Note: the PDK is modified. The flow below ran on IHP SG13G2 with a modified .lib file, in which the cells' delays, pin capacitances and power were randomly rescaled. The results are therefore not those of the original IHP SG13G2. The other PDK files (.lef, .gds, wire RC) are unchanged.

`src/rtl/ofdm_pkg.sv`:
```
// Shared OFDM transmit definitions: default widths, buffer state encoding
// and the QPSK constellation helper used by the mapper.
package ofdm_pkg;

  localparam int DW  = 16;
  localparam int NSC = 64;
  localparam int AMP = 11585;

  typedef enum logic [1:0] {
    BUF_EMPTY = 2'd0,
    BUF_ONE   = 2'd1,
    BUF_TWO   = 2'd2
  } buf_state_e;

  // Wide signed pair; callers size-cast to their sample width.
  typedef struct packed {
    logic signed [31:0] i;
    logic signed [31:0] q;
  } iq_pair_t;

  // Gray QPSK: bit1 -> I sign, bit0 -> Q sign, 1 means negative.
  function automatic iq_pair_t qpsk_map(
    input logic [1:0] dibit,
    input int         amp = AMP
  );
    iq_pair_t r;
    r.i = dibit[1] ? -amp : amp;
    r.q = dibit[0] ? -amp : amp;
    return r;
  endfunction

endpackage

```
`src/rtl/skid_buf.sv`:
```
// Two-entry skid buffer, valid/ready on both sides, registered outputs.
// Ports: in_data/in_valid/in_ready upstream, out_data/out_valid/out_ready down.
module skid_buf #(
  parameter int W = 2 * ofdm_pkg::DW
) (
  input  logic         clk,
  input  logic         rst,
  input  logic [W-1:0] in_data,
  input  logic         in_valid,
  output logic         in_ready,
  output logic [W-1:0] out_data,
  output logic         out_valid,
  input  logic         out_ready
);
  import ofdm_pkg::*;

  buf_state_e   state;
  buf_state_e   state_nx;
  logic [W-1:0] main_q;
  logic [W-1:0] skid_q;
  logic         in_xfer;
  logic         out_xfer;
  logic         ld_main_in;
  logic         ld_main_skid;
  logic         ld_skid;

  // ready depends on registered state only, never on out_ready
  assign in_ready  = (state != BUF_TWO);
  assign out_valid = (state != BUF_EMPTY);
  assign in_xfer   = in_valid & in_ready;
  assign out_xfer  = out_valid & out_ready;
  assign out_data  = main_q;

  always_ff @(posedge clk or negedge rst) begin
    if (!rst) state <= BUF_EMPTY;
    else      state <= state_nx;
  end

  always_comb begin
    state_nx = state;
    unique case (state)
      BUF_EMPTY: begin
        if (in_xfer) state_nx = BUF_ONE;
      end
      BUF_ONE: begin
        if (in_xfer && !out_xfer)      state_nx = BUF_TWO;
        else if (!in_xfer && out_xfer) state_nx = BUF_EMPTY;
      end
      BUF_TWO: begin
        if (out_xfer) state_nx = BUF_ONE;
      end
      default: state_nx = BUF_EMPTY;
    endcase
  end

  always_comb begin
    ld_main_in   = 1'b0;
    ld_main_skid = 1'b0;
    ld_skid      = 1'b0;
    unique case (state)
      BUF_EMPTY: ld_main_in = in_xfer;
      BUF_ONE: begin
        ld_main_in = in_xfer & out_xfer;
        ld_skid    = in_xfer & ~out_xfer;
      end
      BUF_TWO: ld_main_skid = out_xfer;
      default: ;
    endcase
  end

  always_ff @(posedge clk or negedge rst) begin
    if (!rst) begin
      main_q <= '0;
      skid_q <= '0;
    end else begin
      if (ld_main_in)        main_q <= in_data;
      else if (ld_main_skid) main_q <= skid_q;
      if (ld_skid)           skid_q <= in_data;
    end
  end

endmodule

```
`src/rtl/qam_mapper.sv`:
```
// QPSK mapper and subcarrier framer: dibits in, signed I/Q with sop/eop out.
// Ports: en/data_in/valid_in/ready_out upstream; i_out/q_out/valid_out/ready_in/sop/eop down.
module qam_mapper #(
  parameter int DW  = ofdm_pkg::DW,
  parameter int AMP = ofdm_pkg::AMP,
  parameter int NSC = ofdm_pkg::NSC
) (
  input  logic                 clk,
  input  logic                 rst,
  input  logic                 en,
  input  logic [1:0]           data_in,
  input  logic                 valid_in,
  output logic                 ready_out,
  output logic signed [DW-1:0] i_out,
  output logic signed [DW-1:0] q_out,
  output logic                 valid_out,
  input  logic                 ready_in,
  output logic                 sop,
  output logic                 eop
);
  import ofdm_pkg::*;

  localparam int SCW = $clog2(NSC);
  localparam logic [SCW-1:0] SC_LAST = SCW'(NSC - 1);

  iq_pair_t              map_w;
  logic signed [DW-1:0]  map_i;
  logic signed [DW-1:0]  map_q;
  logic                  buf_ready;
  logic [2*DW-1:0]       buf_data;
  logic [SCW-1:0]        sc;

  // map ahead of the buffer so it stores finished samples
  always_comb begin
    map_w = qpsk_map(data_in, AMP);
    map_i = DW'(map_w.i);
    map_q = DW'(map_w.q);
  end

  skid_buf #(
    .W(2 * DW)
  ) u_buf (
    .clk       (clk),
    .rst       (rst),
    .in_data   ({map_i, map_q}),
    .in_valid  (valid_in & en),
    .in_ready  (buf_ready),
    .out_data  (buf_data),
    .out_valid (valid_out),
    .out_ready (ready_in)
  );

  assign ready_out      = en & buf_ready;
  assign {i_out, q_out} = buf_data;

  always_ff @(posedge clk or negedge rst) begin
    if (!rst) begin
      sc <= '0;
    end else if (valid_out && ready_in) begin
      sc <= (sc == SC_LAST) ? '0 : sc + 1'b1;
    end
  end

  assign sop = valid_out & (sc == '0);
  assign eop = valid_out & (sc == SC_LAST);

endmodule

```
`config.mk`:
```
export PLATFORM = ihp-sg13g2
export DESIGN_NAME = qam_mapper
export DESIGN_NICKNAME = d
export VERILOG_FILES = /design/src/rtl/ofdm_pkg.sv /design/src/rtl/skid_buf.sv /design/src/rtl/qam_mapper.sv
export SDC_FILE = /design/constraint.sdc
export NUM_CORES = 1
export LEC_CHECK = 0
export BUFFER_PORTS_ARGS = -buffer_cell sg13g2_buf_2
export CORE_AREA = 20 20 83 86
export DETAILED_ROUTE_END_ITERATION = 10
export DIE_AREA = 0 0 103 106
export HOLD_SLACK_MARGIN = 0.1
export LIB_FILES = /design/modified/sg13g2_stdcell_typ_1p20V_25C.lib
export PLACE_DENSITY = 0.73
export RECOVER_POWER = 50
export SLEW_MARGIN = 25
export SYNTH_ARGS = -nofsm -noshare
export SYNTH_HDL_FRONTEND = slang
export SYNTH_SLANG_ARGS = --single-unit
```
`constraint.sdc`:
```
create_clock -name clk -period 1.1 [get_ports clk]
set_input_delay 0.165 -clock clk [delete_from_list [all_inputs] [get_ports clk]]
set_output_delay 0.165 -clock clk [all_outputs]
set_load 0.05 [all_outputs]
```
`ihp-sg13g2_excerpts/config.mk`:
```
# Some lines of ihp-sg13g2/config.mk
# A value set with ?= is a default, which the design's own settings replace.
export DONT_USE_CELLS += \
sg13g2_lgcp_1 \
sg13g2_sighold \
sg13g2_slgcp_1 \
sg13g2_dfrbp_2
export IO_PLACER_V ?= Metal2
export IO_PLACER_H ?= Metal3
export CORE_MARGIN ?= 17.5
export PLACE_DENSITY ?= 0.65
export MIN_ROUTING_LAYER    ?= Metal2
export MAX_ROUTING_LAYER    ?= Metal5
```
`ihp-sg13g2_excerpts/tech.lef`:
```
# Some lines of ihp-sg13g2/lef/sg13g2_tech.lef
LAYER Metal1
  TYPE ROUTING ;
  DIRECTION HORIZONTAL ;
  PITCH 0.42 ;
  WIDTH 0.16 ;
END Metal1
LAYER Metal2
  TYPE ROUTING ;
  DIRECTION VERTICAL ;
  PITCH 0.48 ;
  WIDTH 0.20 ;
END Metal2
LAYER Metal3
  TYPE ROUTING ;
  DIRECTION HORIZONTAL ;
  PITCH 0.42 ;
  WIDTH 0.20 ;
END Metal3
LAYER Metal4
  TYPE ROUTING ;
  DIRECTION VERTICAL ;
  PITCH 0.48 ;
  WIDTH 0.20 ;
END Metal4
LAYER Metal5
  TYPE ROUTING ;
  DIRECTION HORIZONTAL ;
  PITCH 0.42 ;
  WIDTH 0.20 ;
END Metal5
# Some lines of ihp-sg13g2/lef/sg13g2_stdcell.lef
SITE CoreSite
  CLASS CORE ;
  SIZE 0.48 BY 3.78 ;
END CoreSite
```
`ihp-sg13g2_excerpts/setRC.tcl`:
```
# Some lines of ihp-sg13g2/setRC.tcl
# Resistance in kohm and capacitance in pF, per um of wire. Final timing uses extracted values instead.
set_layer_rc -layer Metal2 -resistance 2.53519E-03 -capacitance 1.69121E-04
set_layer_rc -layer Metal3 -resistance 1.54329E-03 -capacitance 1.82832E-04
set_layer_rc -layer Metal4 -resistance 6.31424E-04 -capacitance 1.66454E-04
set_layer_rc -layer Metal5 -resistance 6.84051E-04 -capacitance 8.57431E-05
set_wire_rc -signal -resistance 2.07259E-03 -capacitance 1.73072E-04
set_wire_rc -clock -resistance 2.48603E-03 -capacitance 1.44812E-04
```
`ihp-sg13g2_excerpts/modified/cells.lib`:
```
/* modified .lib (not the original values) */
/* Excerpt of the modified library that the flow read. It holds, for a selection of cell families,
   the type with the most total area after synthesis of run 1. Some cells of the worst setup path
   after layout of run 1 are included. Delay tables are given for some arcs of that path, cut to the
   rows and columns near its slews and loads. The other tables are samples, cut to their first index
   points. Other cells, attributes and tables are omitted. */
/* /design/modified/sg13g2_stdcell_typ_1p20V_25C.lib (modified) */
library (sg13g2_stdcell_typ_1p20V_25C) {
  delay_model : table_lookup;
  capacitive_load_unit (1,pf);
  leakage_power_unit : "1pW";
  time_unit : "1ns";
  voltage_unit : "1V";
  nom_voltage : 1.2;
  power_lut_template (POWER_7x7ds1) {
    variable_1 : input_transition_time;
    variable_2 : total_output_net_capacitance;
  }
  lu_table_template (TIMING_DELAY_7x7ds1) {
    variable_1 : input_net_transition;
    variable_2 : total_output_net_capacitance;
  }
  power_lut_template (passive_POWER_7x1ds1) {
    variable_1 : input_transition_time;
  }
  cell (sg13g2_a22oi_1) {
    area : 10.8486;
    cell_leakage_power : 95.8169;
    pin (Y) {
      direction : "output";
      function : "!((A1*A2)+(B1*B2))";
      max_capacitance : 0.3;
      timing () {
        related_pin : "A1";
        timing_sense : negative_unate;
        timing_type : combinational;
        cell_rise (TIMING_DELAY_7x7ds1) {
          index_1 ("0.0186, 0.0966, 0.174");
          index_2 ("0.001, 0.0234, 0.039");
          values ( \
            "0.0578606, 0.198539, 0.295043", \
            "0.08777, 0.234176, 0.331079", \
            "0.105556, 0.26384, 0.36161" \
          );
        }
      }
    }
    pin (A1) {
      direction : "input";
      capacitance : 0.00242082;
    }
    pin (A2) {
      direction : "input";
      capacitance : 0.00241464;
    }
    pin (B1) {
      direction : "input";
      capacitance : 0.00236954;
    }
    pin (B2) {
      direction : "input";
      capacitance : 0.002352;
    }
  }
  cell (sg13g2_and2_1) {
    area : 9.072;
    cell_leakage_power : 89.4465;
    pin (X) {
      direction : "output";
      function : "(A*B)";
      max_capacitance : 0.3;
      timing () {
        related_pin : "A";
        timing_sense : positive_unate;
        timing_type : combinational;
        cell_rise (TIMING_DELAY_7x7ds1) {
          index_1 ("0.0186, 0.0966");
          index_2 ("0.001, 0.0234");
          values ( \
            "0.0881757, 0.179659", \
            "0.130988, 0.223766" \
          );
        }
      }
    }
    pin (A) {
      direction : "input";
      capacitance : 0.00277139;
    }
    pin (B) {
      direction : "input";
      capacitance : 0.00276437;
    }
  }
  cell (sg13g2_buf_1) {
    area : 7.2576;
    cell_leakage_power : 61.7775;
    pin (X) {
      direction : "output";
      function : "A";
      max_capacitance : 0.3;
      internal_power () {
        related_pin : "A";
        rise_power (POWER_7x7ds1) {
          index_1 ("0.0186, 0.0966, 0.174");
          index_2 ("0.001, 0.0234");
          values ( \
            "0.00765732, 0.00820672", \
            "0.00729369, 0.00774401", \
            "0.00734459, 0.00767494" \
          );
        }
      }
    }
    pin (A) {
      direction : "input";
      capacitance : 0.00212759;
    }
  }
  cell (sg13g2_buf_8) {
    area : 23.5872;
    pin (X) {
      direction : "output";
      function : "A";
      max_capacitance : 2.4;
      timing () {
        related_pin : "A";
        timing_sense : positive_unate;
        timing_type : combinational;
        cell_rise (TIMING_DELAY_7x7ds1) {
          index_1 ("0.0186, 0.0966, 0.174, 0.3294");
          index_2 ("0.001, 0.1872");
          values ( \
            "0.069838, 0.160889", \
            "0.117098, 0.209619", \
            "0.147845, 0.24282", \
            "0.192305, 0.292859" \
          );
        }
      }
    }
    pin (A) {
      direction : "input";
      capacitance : 0.00805183;
    }
  }
  cell (sg13g2_dfrbpq_1) {
    area : 48.9888;
    cell_leakage_power : 530.937;
    pin (Q) {
      direction : "output";
      function : "IQ";
      max_capacitance : 0.3;
    }
    pin (CLK) {
      direction : "input";
      capacitance : 0.00216035;
      internal_power () {
        rise_power (passive_POWER_7x1ds1) {
          index_1 ("0.0186, 0.0966");
          values ( \
            "0.0132562, 0.0127926" \
          );
        }
      }
    }
    pin (D) {
      direction : "input";
      capacitance : 0.0011073;
    }
    pin (RESET_B) {
      direction : "input";
      capacitance : 0.00396759;
    }
    ff (IQ,IQN) {
      clear : "RESET_B'";
      clocked_on : "CLK";
      next_state : "D";
    }
  }
  cell (sg13g2_dfrbpq_2) {
    area : 50.8032;
    pin (Q) {
      direction : "output";
      function : "IQ";
      max_capacitance : 0.6;
      timing () {
        related_pin : "CLK";
        timing_sense : non_unate;
        timing_type : rising_edge;
        cell_fall (TIMING_DELAY_7x7ds1) {
          index_1 ("0.0186, 0.0966");
          index_2 ("0.001, 0.0468");
          values ( \
            "0.143445, 0.197085", \
            "0.175761, 0.22934" \
          );
        }
      }
    }
    pin (CLK) {
      direction : "input";
      capacitance : 0.00216767;
    }
    pin (D) {
      direction : "input";
      capacitance : 0.00111016;
    }
    pin (RESET_B) {
      direction : "input";
      capacitance : 0.00400196;
    }
    ff (IQ,IQN) {
      clear : "RESET_B'";
      clocked_on : "CLK";
      next_state : "D";
    }
  }
  cell (sg13g2_inv_1) {
    area : 5.4432;
    cell_leakage_power : 66.7834;
    pin (Y) {
      direction : "output";
      function : "!(A)";
      max_capacitance : 0.3;
      timing () {
        related_pin : "A";
        timing_sense : negative_unate;
        timing_type : combinational;
        cell_rise (TIMING_DELAY_7x7ds1) {
          index_1 ("0.0186, 0.0966");
          index_2 ("0.001, 0.0234, 0.039");
          values ( \
            "0.0180969, 0.0747093, 0.112761", \
            "0.0350534, 0.112094, 0.151661" \
          );
        }
      }
    }
    pin (A) {
      direction : "input";
      capacitance : 0.00240866;
    }
  }
  cell (sg13g2_mux2_1) {
    area : 18.144;
    cell_leakage_power : 182.291;
    pin (X) {
      direction : "output";
      function : "(!S*A0)+(S*A1)";
      max_capacitance : 0.3;
      timing () {
        related_pin : "A0";
        timing_sense : positive_unate;
        timing_type : combinational;
        cell_rise (TIMING_DELAY_7x7ds1) {
          index_1 ("0.0186, 0.0966");
          index_2 ("0.001, 0.0234, 0.039");
          values ( \
            "0.0964255, 0.182619, 0.236797", \
            "0.13977, 0.226369, 0.280665" \
          );
        }
      }
    }
    pin (A0) {
      direction : "input";
      capacitance : 0.00225225;
    }
    pin (A1) {
      direction : "input";
      capacitance : 0.00233653;
    }
    pin (S) {
      direction : "input";
      capacitance : 0.00409075;
    }
  }
  cell (sg13g2_nand2_1) {
    area : 7.2576;
    cell_leakage_power : 51.9972;
    pin (Y) {
      direction : "output";
      function : "!(A*B)";
      max_capacitance : 0.3;
      timing () {
        related_pin : "A";
        timing_sense : negative_unate;
        timing_type : combinational;
        cell_rise (TIMING_DELAY_7x7ds1) {
          index_1 ("0.0186, 0.0966");
          index_2 ("0.001, 0.0234");
          values ( \
            "0.0295334, 0.112918", \
            "0.0568173, 0.168367" \
          );
        }
      }
    }
    pin (A) {
      direction : "input";
      capacitance : 0.00274163;
    }
    pin (B) {
      direction : "input";
      capacitance : 0.00282921;
    }
  }
  cell (sg13g2_nor2_1) {
    area : 7.2576;
    cell_leakage_power : 67.9973;
    pin (Y) {
      direction : "output";
      function : "!(A+B)";
      max_capacitance : 0.3;
    }
    pin (A) {
      direction : "input";
      capacitance : 0.00285824;
    }
    pin (B) {
      direction : "input";
      capacitance : 0.00274392;
    }
  }
  cell (sg13g2_nor4_2) {
    area : 21.7728;
    pin (Y) {
      direction : "output";
      function : "!(A+B+C+D)";
      max_capacitance : 0.6;
      timing () {
        related_pin : "D";
        timing_sense : negative_unate;
        timing_type : combinational;
        cell_rise (TIMING_DELAY_7x7ds1) {
          index_1 ("0.0186, 0.0966");
          index_2 ("0.001, 0.0468");
          values ( \
            "0.0641339, 0.350111", \
            "0.0891333, 0.376497" \
          );
        }
      }
    }
    pin (A) {
      direction : "input";
      capacitance : 0.00541335;
    }
    pin (B) {
      direction : "input";
      capacitance : 0.00537413;
    }
    pin (C) {
      direction : "input";
      capacitance : 0.00533174;
    }
    pin (D) {
      direction : "input";
      capacitance : 0.00520193;
    }
  }
  cell (sg13g2_o21ai_1) {
    area : 9.072;
    cell_leakage_power : 122.841;
    pin (Y) {
      direction : "output";
      function : "!((A1+A2)*B1)";
      max_capacitance : 0.3;
      timing () {
        related_pin : "A1";
        timing_sense : negative_unate;
        timing_type : combinational;
        cell_rise (TIMING_DELAY_7x7ds1) {
          index_1 ("0.0186, 0.0966, 0.174");
          index_2 ("0.001, 0.0234, 0.039");
          values ( \
            "0.0688467, 0.230336, 0.340914", \
            "0.0982087, 0.263713, 0.374582", \
            "0.117301, 0.292278, 0.403553" \
          );
        }
      }
      internal_power () {
        related_pin : "B1";
        rise_power (POWER_7x7ds1) {
          index_1 ("0.0186, 0.0966, 0.174");
          index_2 ("0.001, 0.0234, 0.039");
          values ( \
            "0.00281361, 0.00366683, 0.00365417", \
            "0.00255881, 0.0032747, 0.00333945", \
            "0.00280515, 0.00303438, 0.00326091" \
          );
        }
      }
    }
    pin (A1) {
      direction : "input";
      capacitance : 0.00320297;
    }
    pin (A2) {
      direction : "input";
      capacitance : 0.00317357;
    }
    pin (B1) {
      direction : "input";
      capacitance : 0.00304915;
    }
  }
  cell (sg13g2_or4_1) {
    area : 14.5152;
    cell_leakage_power : 151.413;
    pin (X) {
      direction : "output";
      function : "(A+B+C+D)";
      max_capacitance : 0.3;
      timing () {
        related_pin : "B";
        timing_sense : positive_unate;
        timing_type : combinational;
        cell_fall (TIMING_DELAY_7x7ds1) {
          index_1 ("0.0186, 0.0966");
          index_2 ("0.001, 0.0234");
          values ( \
            "0.154126, 0.228019", \
            "0.176673, 0.2507" \
          );
        }
      }
    }
    pin (A) {
      direction : "input";
      capacitance : 0.00214792;
    }
    pin (B) {
      direction : "input";
      capacitance : 0.00207263;
    }
    pin (C) {
      direction : "input";
      capacitance : 0.00204544;
    }
    pin (D) {
      direction : "input";
      capacitance : 0.0019773;
    }
  }
  cell (sg13g2_xnor2_1) {
    area : 14.5152;
    cell_leakage_power : 124.651;
    pin (Y) {
      direction : "output";
      function : "!(A^B)";
      max_capacitance : 0.3;
      timing () {
        related_pin : "A";
        timing_sense : non_unate;
        timing_type : combinational;
        cell_rise (TIMING_DELAY_7x7ds1) {
          index_1 ("0.0186, 0.0966");
          index_2 ("0.001, 0.0234");
          values ( \
            "0.0859458, 0.294536", \
            "0.129462, 0.345361" \
          );
        }
      }
    }
    pin (A) {
      direction : "input";
      capacitance : 0.00584666;
    }
    pin (B) {
      direction : "input";
      capacitance : 0.00529184;
    }
  }
}
```
The following results are with the modified .lib, not the original.
; ---- Use of the excerpt's cells after synthesis of run 1
[synth_cells_by_type]
columns = cell_type, n, total_area_um2
row1 = dfrbpq_1, 18, 881.8
row2 = buf_1, 27, 196.0
row3 = o21ai_1, 10, 90.7
row4 = mux2_1, 4, 72.6
row5 = xnor2_1, 5, 72.6
row6 = nand2_1, 8, 58.1
row7 = inv_1, 8, 43.5
row8 = nor2_1, 5, 36.3
row9 = a22oi_1, 2, 21.7
row10 = and2_1, 2, 18.1
row11 = or4_1, 1, 14.5
row12 = types not in the excerpt (14), 17, 183.3
row13 = total, 107, 1689.1

; ---- Cell delays on the worst setup path of the routed design of run 1
; With extracted wires. A load is pins plus wire; the timer also models wire resistance, so a delay can differ from the table's value at that load.
[layout_launch]
path_kind = register to output
launch_clk_at_ns = 0.2310
[layout_path_arcs]
columns = cell_type, pins, edge_in_out, input_wire_delay_ns, input_transition_ns, load_pF, arc_delay_ns
row1 = dfrbpq_2, CLK to Q, rise to fall, 0.0000, 0.0615, 0.0069, 0.1680
row2 = buf_1, A to X, fall to fall, 0.0000, 0.0215, 0.0143, 0.1083
row3 = or4_1, B to X, fall to fall, 0.0001, 0.0656, 0.0076, 0.1895
row4 = nor4_2, D to Y, fall to rise, 0.0001, 0.0466, 0.0121, 0.1427
row5 = buf_8, A to X, rise to rise, 0.0001, 0.1652, 0.0524, 0.1701
[layout_path_end]
t_arrival_ns = 1.0110
t_required_ns = 0.9350
path_slack_ns = -0.0760

The following results are with the modified .lib, not the original.
==> metrics.md, run 1 <==
| Metric | Value |
|---|---|
| Status | finished, violations left |
| Failing checks | setup timing |
| Number of clock sinks | 18 |
| R2R depth | 7 |
| Worst setup EP type | output port |
| Sequential-to-total area share from yosys stat | 52.2% |
| Die Ht | 106 um |
| Vias in the first global route | 766 |
| Pin count of the biggest net entering global routing | 9 |
| Sw Share | 32.7% |
| Bufs on Longest Clock Path | 2 |
| DP HPWL | 2750 um |
| DRC viols | 0 |
| Total track usage | 4.63% |
| Area post-placement | 1920 sq um |
| Root buffer cell | buf_2 |
| Row cnt | 16 |
| Max_cap viols | 0 |
| P_leak | 94.6 nW |
| Fin nets | 149 |
| H-tree Lvls | 2 |
| Die area | 10900 sq um |
| WHS | 0.150 ns |
| Max-slew violation total from the final report | 0 |
| Required @ worst endpoint | 0.94 ns |
| Placed insts | 126 |
| Rel. slew slack | 88.7% |
| Clock power frac | 9.0% |
| Port Buffers | 42 |
| Worst-skew pair later-pin latency | 0.23 ns |
| Area delta synth->final | 24.4% |
| Max-fanout violation count | 0 |
| # IOs | 43 |
| WS Path Type | reg -> out |
| Fin area | 2100 sq um |
| Final Skew | 0.00680 ns |
| Clock slew at reported path FFs | 0.06 ns |
| Vias per cell | 5.15 |
| First-pass GRT wire length | 5260 um |
| Worst Path Max Fanout | 3 |
| Pint | 1.89 mW |
| Drt initial violations | 24 |
| CTS tree | done |
| Area of the multi-input gates | 581 sq um |
| Gr ovfl total | 0 |
| Synth Area per Inst | 15.8 sq um |
| Total negative setup slack | -0.161 ns |
| Cell Count, Final, Fillers Out | 142 |
| Cells after synthesis | 107 |
| Layout Utilization | 55.7% |
| Fmax achieved | 0.850 GHz |
| Final Hold Viols | 0 |
| DR vias | 731 |
| Ant diodes | 0 |
| Sw Pwr | 0.919 mW |
| Share of power burned in registers | 51.5% |
| Die width | 103 um |
| Worst-Margin Slew | 0.284 ns |
| Power per cell area | 1340 nW/um^2 |
| Worst hold stages | 2 |
| Startpoint types | flip-flop |
| Final Wtd Congestion | 0.559 |
| DRT antenna net count | 0 |
| Register Area | 885 sq um |
| Worst min path class | in -> reg |
| TritonCTS Buffers | 5 |
| Yosys cell types | 25 |
| Ys Warns | 1 |
| Tcrit/Tclk final | 107% |
| Final setup fails | 3 |
| Post-route minimum period | 1.18 ns |
| Initial core utilization | 44.8% |
| Iteration count of the initial detailed-routing pass | 3 |
| Fillers | 220 |
| VDD IR max | 10.0 mV |
| Post-Route WL | 3430 um |
| Fraction of layout cells with a size suffix above 1 | 32.4% |
| Worst EP arrival | 1.01 ns |
| CORE AREA | 3770 sq um |
| Setup slack after layout | -0.0760 ns |
| Tot Pwr | 2.81 mW |
| Initial antenna violation count | 0 |
| Comb pwr share | 39.5% |
| Yosys reg bits | 18 |
| # Taps | 0 |
| Unrepaired setup endpoints after global routing | yes |
| Per-cell routed wire length | 24.2 um |
| Placement Setup Slack | 0.0457 ns |
| Area of the mapped netlist | 1690 sq um |
| Syn_nets | 114 |
## sequential cells by signal (all words and copies together) (netlist names)
| name | flops |
|---|---|
| u_buf.out_data | 5 |
| sc | 6 |
| u_buf.state | 2 |
| u_buf.skid_q | 5 |
## worst max-delay path: stages, from the launching register on
cell	delay (ns)
dfrbpq_2	0.17
buf_1	0.11
or4_1	0.19
nor4_2	0.14
buf_8	0.17
## path summary, 6_finish.rpt
path	start	end	slack [ns]
min in group asynchronous	rst	sc[4]$_DFFE_PN0P_	0.26
worst min register to register	u_buf.skid_q[13]$_DFFE_PN0P_	u_buf.skid_q[13]$_DFFE_PN0P_	0.28
max in group asynchronous	rst	sc[0]$_DFFE_PN0P_	0.57
worst min-delay path	ready_in	u_buf.state[1]$_DFFE_PN0P_	0.15
worst max-delay path	sc[2]$_DFFE_PN0P_	sop	-0.08
worst max register to register	sc[3]$_DFFE_PN0P_	sc[5]$_DFFE_PN0P_	-0.01
## logic make-up after synthesis
group | share of synthesized area (%)
muxes | 5.48
AOI/OAI and AO/OA | 7.19
buffers and inverters | 14.7
xor gates and xnor gates | 5.16
and+or+nand+nor | 15.3
DFF | 52.2
## placed cells by master (no fill, tap or decap), drive strengths merged, types with 2 or more instances in the layout
master       synthesis  final
and2                 2      2
buf                 28     59
mux2                 5      5
xnor2                5      5
nand2                9      9
o21ai               10     10
a22oi                2      2
inv                  8     10
nand2b               3      3
nor2b                3      3
dfrbpq              18     18
nor2                 5      5
dlygate4sd3          0      2
## synth_stat cells
master,count,area [sq um]
nand2_1,8,58.1
dfrbpq_1,18,882
buf_1,27,196
or2_1,1,9.07
nor2b_2,1,12.7
xor2_1,1,14.5
nand2b_1,3,27.2
nor4_1,1,10.9
nor3_1,1,9.07
and2_1,2,18.1
nand4_1,1,10.9
o21ai_1,10,90.7
nor2_1,5,36.3
nand3b_1,1,12.7
a21oi_1,1,9.07
or4_1,1,14.5
inv_1,8,43.5
mux2_1,4,72.6
buf_2,1,9.07
xnor2_1,5,72.6
a22oi_1,2,21.7
nand3_1,1,9.07
mux2_2,1,20.0
nor2b_1,2,18.1
nand2_2,1,10.9
## power groups by stage
stage	Clock, mW	Sequential [mW]	Combinational, mW
after floorplan	0	1.51	0.757
after global placement	0	1.46	1.04
after detailed placement	0	1.47	1.05
after CTS	0.259	1.45	1.10
after global routing	0.280	1.46	1.16
final	0.254	1.44	1.11
## routing by layer
metal	part of all wire (%)	wire length, um	global-route usage [%]
Metal5	0	0	0
Metal4	0.90	31	0
Metal3	38	1290	6.06
Metal2	61	2110	13.7
## cell type report
class	instances	area share [%]
Clock buffer	5	2.16
Clock inverter	2	0.518
Inverter	8	2.07
Multi-Input combinational cell	53	27.6
Sequential cell	18	42.1
Timing Repair Buffer	56	25.5
## timing repair
| action | CTS | global route |
|---|---|---|
| hold buffers | 2 | 0 |
| resized for setup | 6 | 6 |
| pin swaps | 3 | 3 |
| endpoints found under the setup margin | 1 | 7 |
| cloned | 0 | 0 |
| hold endpoints to repair | 2 | 0 |
| setup buffers | 7 | 1 |
Note: power is estimated with default switching activity, not from simulation.
==> inputs of run 2 (changes only) <==
- clock period: 1.1 -> 1.4 ns (I/O delays scaled with it)
The following results are with the modified .lib, not the original.
==> metrics.md, run 2 (synthesis results as in run 1) <==
| Metric | Value |
|---|---|
| Gr ovfl total | 0 (unchanged) |
| Max-slew violation total from the final report | 0 (unchanged) |
| TritonCTS Buffers | 5 (unchanged) |
| Startpoint types | flip-flop (unchanged) |
| Fin nets | 140 (was 149) |
| Post-route minimum period | 1.29 ns |
| Root buffer cell | buf_2 (unchanged) |
| WS Path Type | reg -> out (unchanged) |
| Port Buffers | 42 (unchanged) |
| DRC viols | 0 (unchanged) |
| DR vias | 694 (was 731) |
| Clock slew at reported path FFs | 0.06 ns (about the same) |
| Most common cell after layout, fill and taps aside | buf_2 (unchanged) |
| Die area | 10900 sq um (unchanged) |
| WHS | 0.130 ns (was 0.150 ns) |
| Unrepaired setup endpoints after global routing | no (was yes) |
| Worst-Margin Slew | 0.295 ns (was 0.284 ns) |
| Status | finished, final reports clean (was finished, violations left) |
| Crit path cell chain | and2_1 -> nand4_1 -> nor3_1 -> buf_4 (was buf_1 -> or4_1 -> nor4_2 -> buf_8) |
| Routed wl Metal3 | 1180 um (was 1290 um) |
| Total negative setup slack | 0 ns (was -0.161 ns) |
| Per-cell routed wire length | 25.2 um (was 24.2 um) |
| P_leak | 100 nW (was 94.6 nW) |
| # Taps | 0 (unchanged) |
| First-pass GRT wire length | 5190 um (was 5260 um) |
| Tcrit/Tclk final | 91.9% |
| Die width | 103 um (unchanged) |
| Initial core utilization | 44.8% (unchanged) |
| Critical path's slowest cell | dfrbpq_1 (was or4_1) |
| Worst-skew pair later-pin latency | 0.24 ns (was 0.23 ns) |
| Pin count of the biggest net entering global routing | 9 (unchanged) |
| Metal4 wire len | 35 um (was 31 um) |
| Worst EP arrival | 1.08 ns (was 1.01 ns) |
| Crit path launch | sc[2]$_DFFE_PN0P_ (unchanged) |
| Worst Path Max Fanout | 4 (was 3) |
| Most frequent cells in the layout | buf_2 (32), buf_1 (19), dfrbpq_1 (18) (was buf_2 (32), buf_1 (21), dfrbpq_1 (16)) |
| Rel. slew slack | 88.2% (was 88.7%) |
| Bufs on Longest Clock Path | 2 (unchanged) |
| Worst setup EP type | output port (unchanged) |
| Fraction of layout cells with a size suffix above 1 | 27.1% (was 32.4%) |
| Final Hold Viols | 0 (unchanged) |
| DRT antenna net count | 0 (unchanged) |
| VDD IR max | 5.12 mV (was 10.0 mV) |
| H-tree Lvls | 2 (unchanged) |
| Drt initial violations | 44 (was 24) |
| Vias per cell | 5.22 (was 5.15) |
| Reg with most FFs | sc (unchanged) |
| DP HPWL | 2790 um (was 2750 um) |
| Fmax achieved | 0.777 GHz |
| R2R depth | 5 (was 7) |
| # IOs | 43 (unchanged) |
| Area delta synth->final | 14.7% (was 24.4%) |
| Max-fanout violation count | 0 (unchanged) |
| FF-to-FF End | u_buf.skid_q[30]$_DFFE_PN0P_ (was sc[5]$_DFFE_PN0P_) |
| Power per cell area | 1100 nW/um^2 (was 1340 nW/um^2) |
| Total track usage | 4.61% (was 4.63%) |
| Reg2reg setup slack | 0.38 ns (was -0.01 ns) |
| Initial antenna violation count | 0 (unchanged) |
| Final Wtd Congestion | 0.563 (was 0.559) |
| Row cnt | 16 (unchanged) |
| Max reg flops | 6 (unchanged) |
| Final setup fails | 0 (was 3) |
| CORE AREA | 3770 sq um (unchanged) |
| CTS tree | done (unchanged) |
| Number of clock sinks | 18 (unchanged) |
| Max_cap viols | 0 (unchanged) |
| CTS Hold Buffers Added | 0 (was 2) |
| Post-Route WL | 3350 um (was 3430 um) |
| Worst r2r src | u_buf.state[1]$_DFFE_PN0P_ (was sc[3]$_DFFE_PN0P_) |
| Metal2 Wirelength | 2130 um (was 2110 um) |
| Iteration count of the initial detailed-routing pass | 4 (was 3) |
| Slowest cell delay on critical path | 0.20 ns (was 0.19 ns) |
| Vias in the first global route | 735 (was 766) |
| Final Skew | 0.00845 ns (was 0.00680 ns) |
| Crit path to | eop (was sop) |
| Ant diodes | 0 (unchanged) |
| Die Ht | 106 um (unchanged) |
| Worst min path class | in -> reg (unchanged) |
| Required @ worst endpoint | 1.19 ns (was 0.94 ns) |
run 2: cell count changes in the layout (fill, tap and decap cells not counted), moves of 2 or more:
cell	change
buf_4	-3
buf_1	-2
dlygate4sd3_1	-2
buf_8	-2
dfrbpq_2	-2
dfrbpq_1	+2
run 2: power by group:
group / internal, mW / total (mW) / switching, mW
registers: 1.06 / 1.14 / 0.0810
logic: 0.267 / 0.795 / 0.527
clock network: 0.102 / 0.197 / 0.0947
total: 1.43 / 2.13 / 0.703
run 2: layout make-up:
class,instances,area [sq um]
Fill cell,231,1840
Sequential cell,18,882
Multi-Input combinational cell,53,559
Timing Repair Buffer,47,397
Clock buffer,5,45.4
Inverter,8,43.5
Clock inverter,2,10.9
run 2: critical path, delay by kind of cell, from the launching register on:
family	cells	cell delay, ns
and+or+nand+nor	3	0.44
buffers and inverters	1	0.20
DFF	1	0.20
run 2: metrics by stage:
stage	total power [mW]	instance area (sq um)	cells	setup slack [ns]	util [%]
2_1_floorplan	1.78	1690	107	0.184	-
3_3_place_gp	1.96	1900	126	0.344	50.4
3_5_place_dp	1.98	1900	126	0.303	50.4
4_1_cts	2.17	1960	133	0.0728	51.9
5_1_grt	2.21	1940	133	0.00898	51.3
6_report	2.13	1940	133	0.113	51.3
run 2: repair_timing:
action	CTS	global route
setup buffers	0	0
setup endpoints to repair	0	1
hold endpoints to repair	0	0
resized for setup	0	1
run 2: worst min path at each step:
stage	end	slack [ns]	from	cells after the start
6_report	u_buf.skid_q[29]$_DFFE_PN0P_	0.13	data_in[1]	2
5_1_grt	u_buf.skid_q[29]$_DFFE_PN0P_	0.11	data_in[1]	2
4_1_cts	u_buf.skid_q[29]$_DFFE_PN0P_	0.12	data_in[1]	2
3_5_place_dp	u_buf.skid_q[15]$_DFFE_PN0P_	0.26	u_buf.skid_q[15]$_DFFE_PN0P_	2
3_3_place_gp	u_buf.skid_q[30]$_DFFE_PN0P_	0.25	u_buf.skid_q[30]$_DFFE_PN0P_	2
2_1_floorplan	u_buf.skid_q[15]$_DFFE_PN0P_	0.24	u_buf.skid_q[15]$_DFFE_PN0P_	2
run 2: routing by layer:
metal   vias to the layer above  part of all wire, %  global-route usage, %
Metal1                      383                    -                      -
Metal4                        0                  1.0                      0
Metal3                        8                   35                   5.73
Metal2                      303                   64                   14.0
Metal5                        -                    0                      0
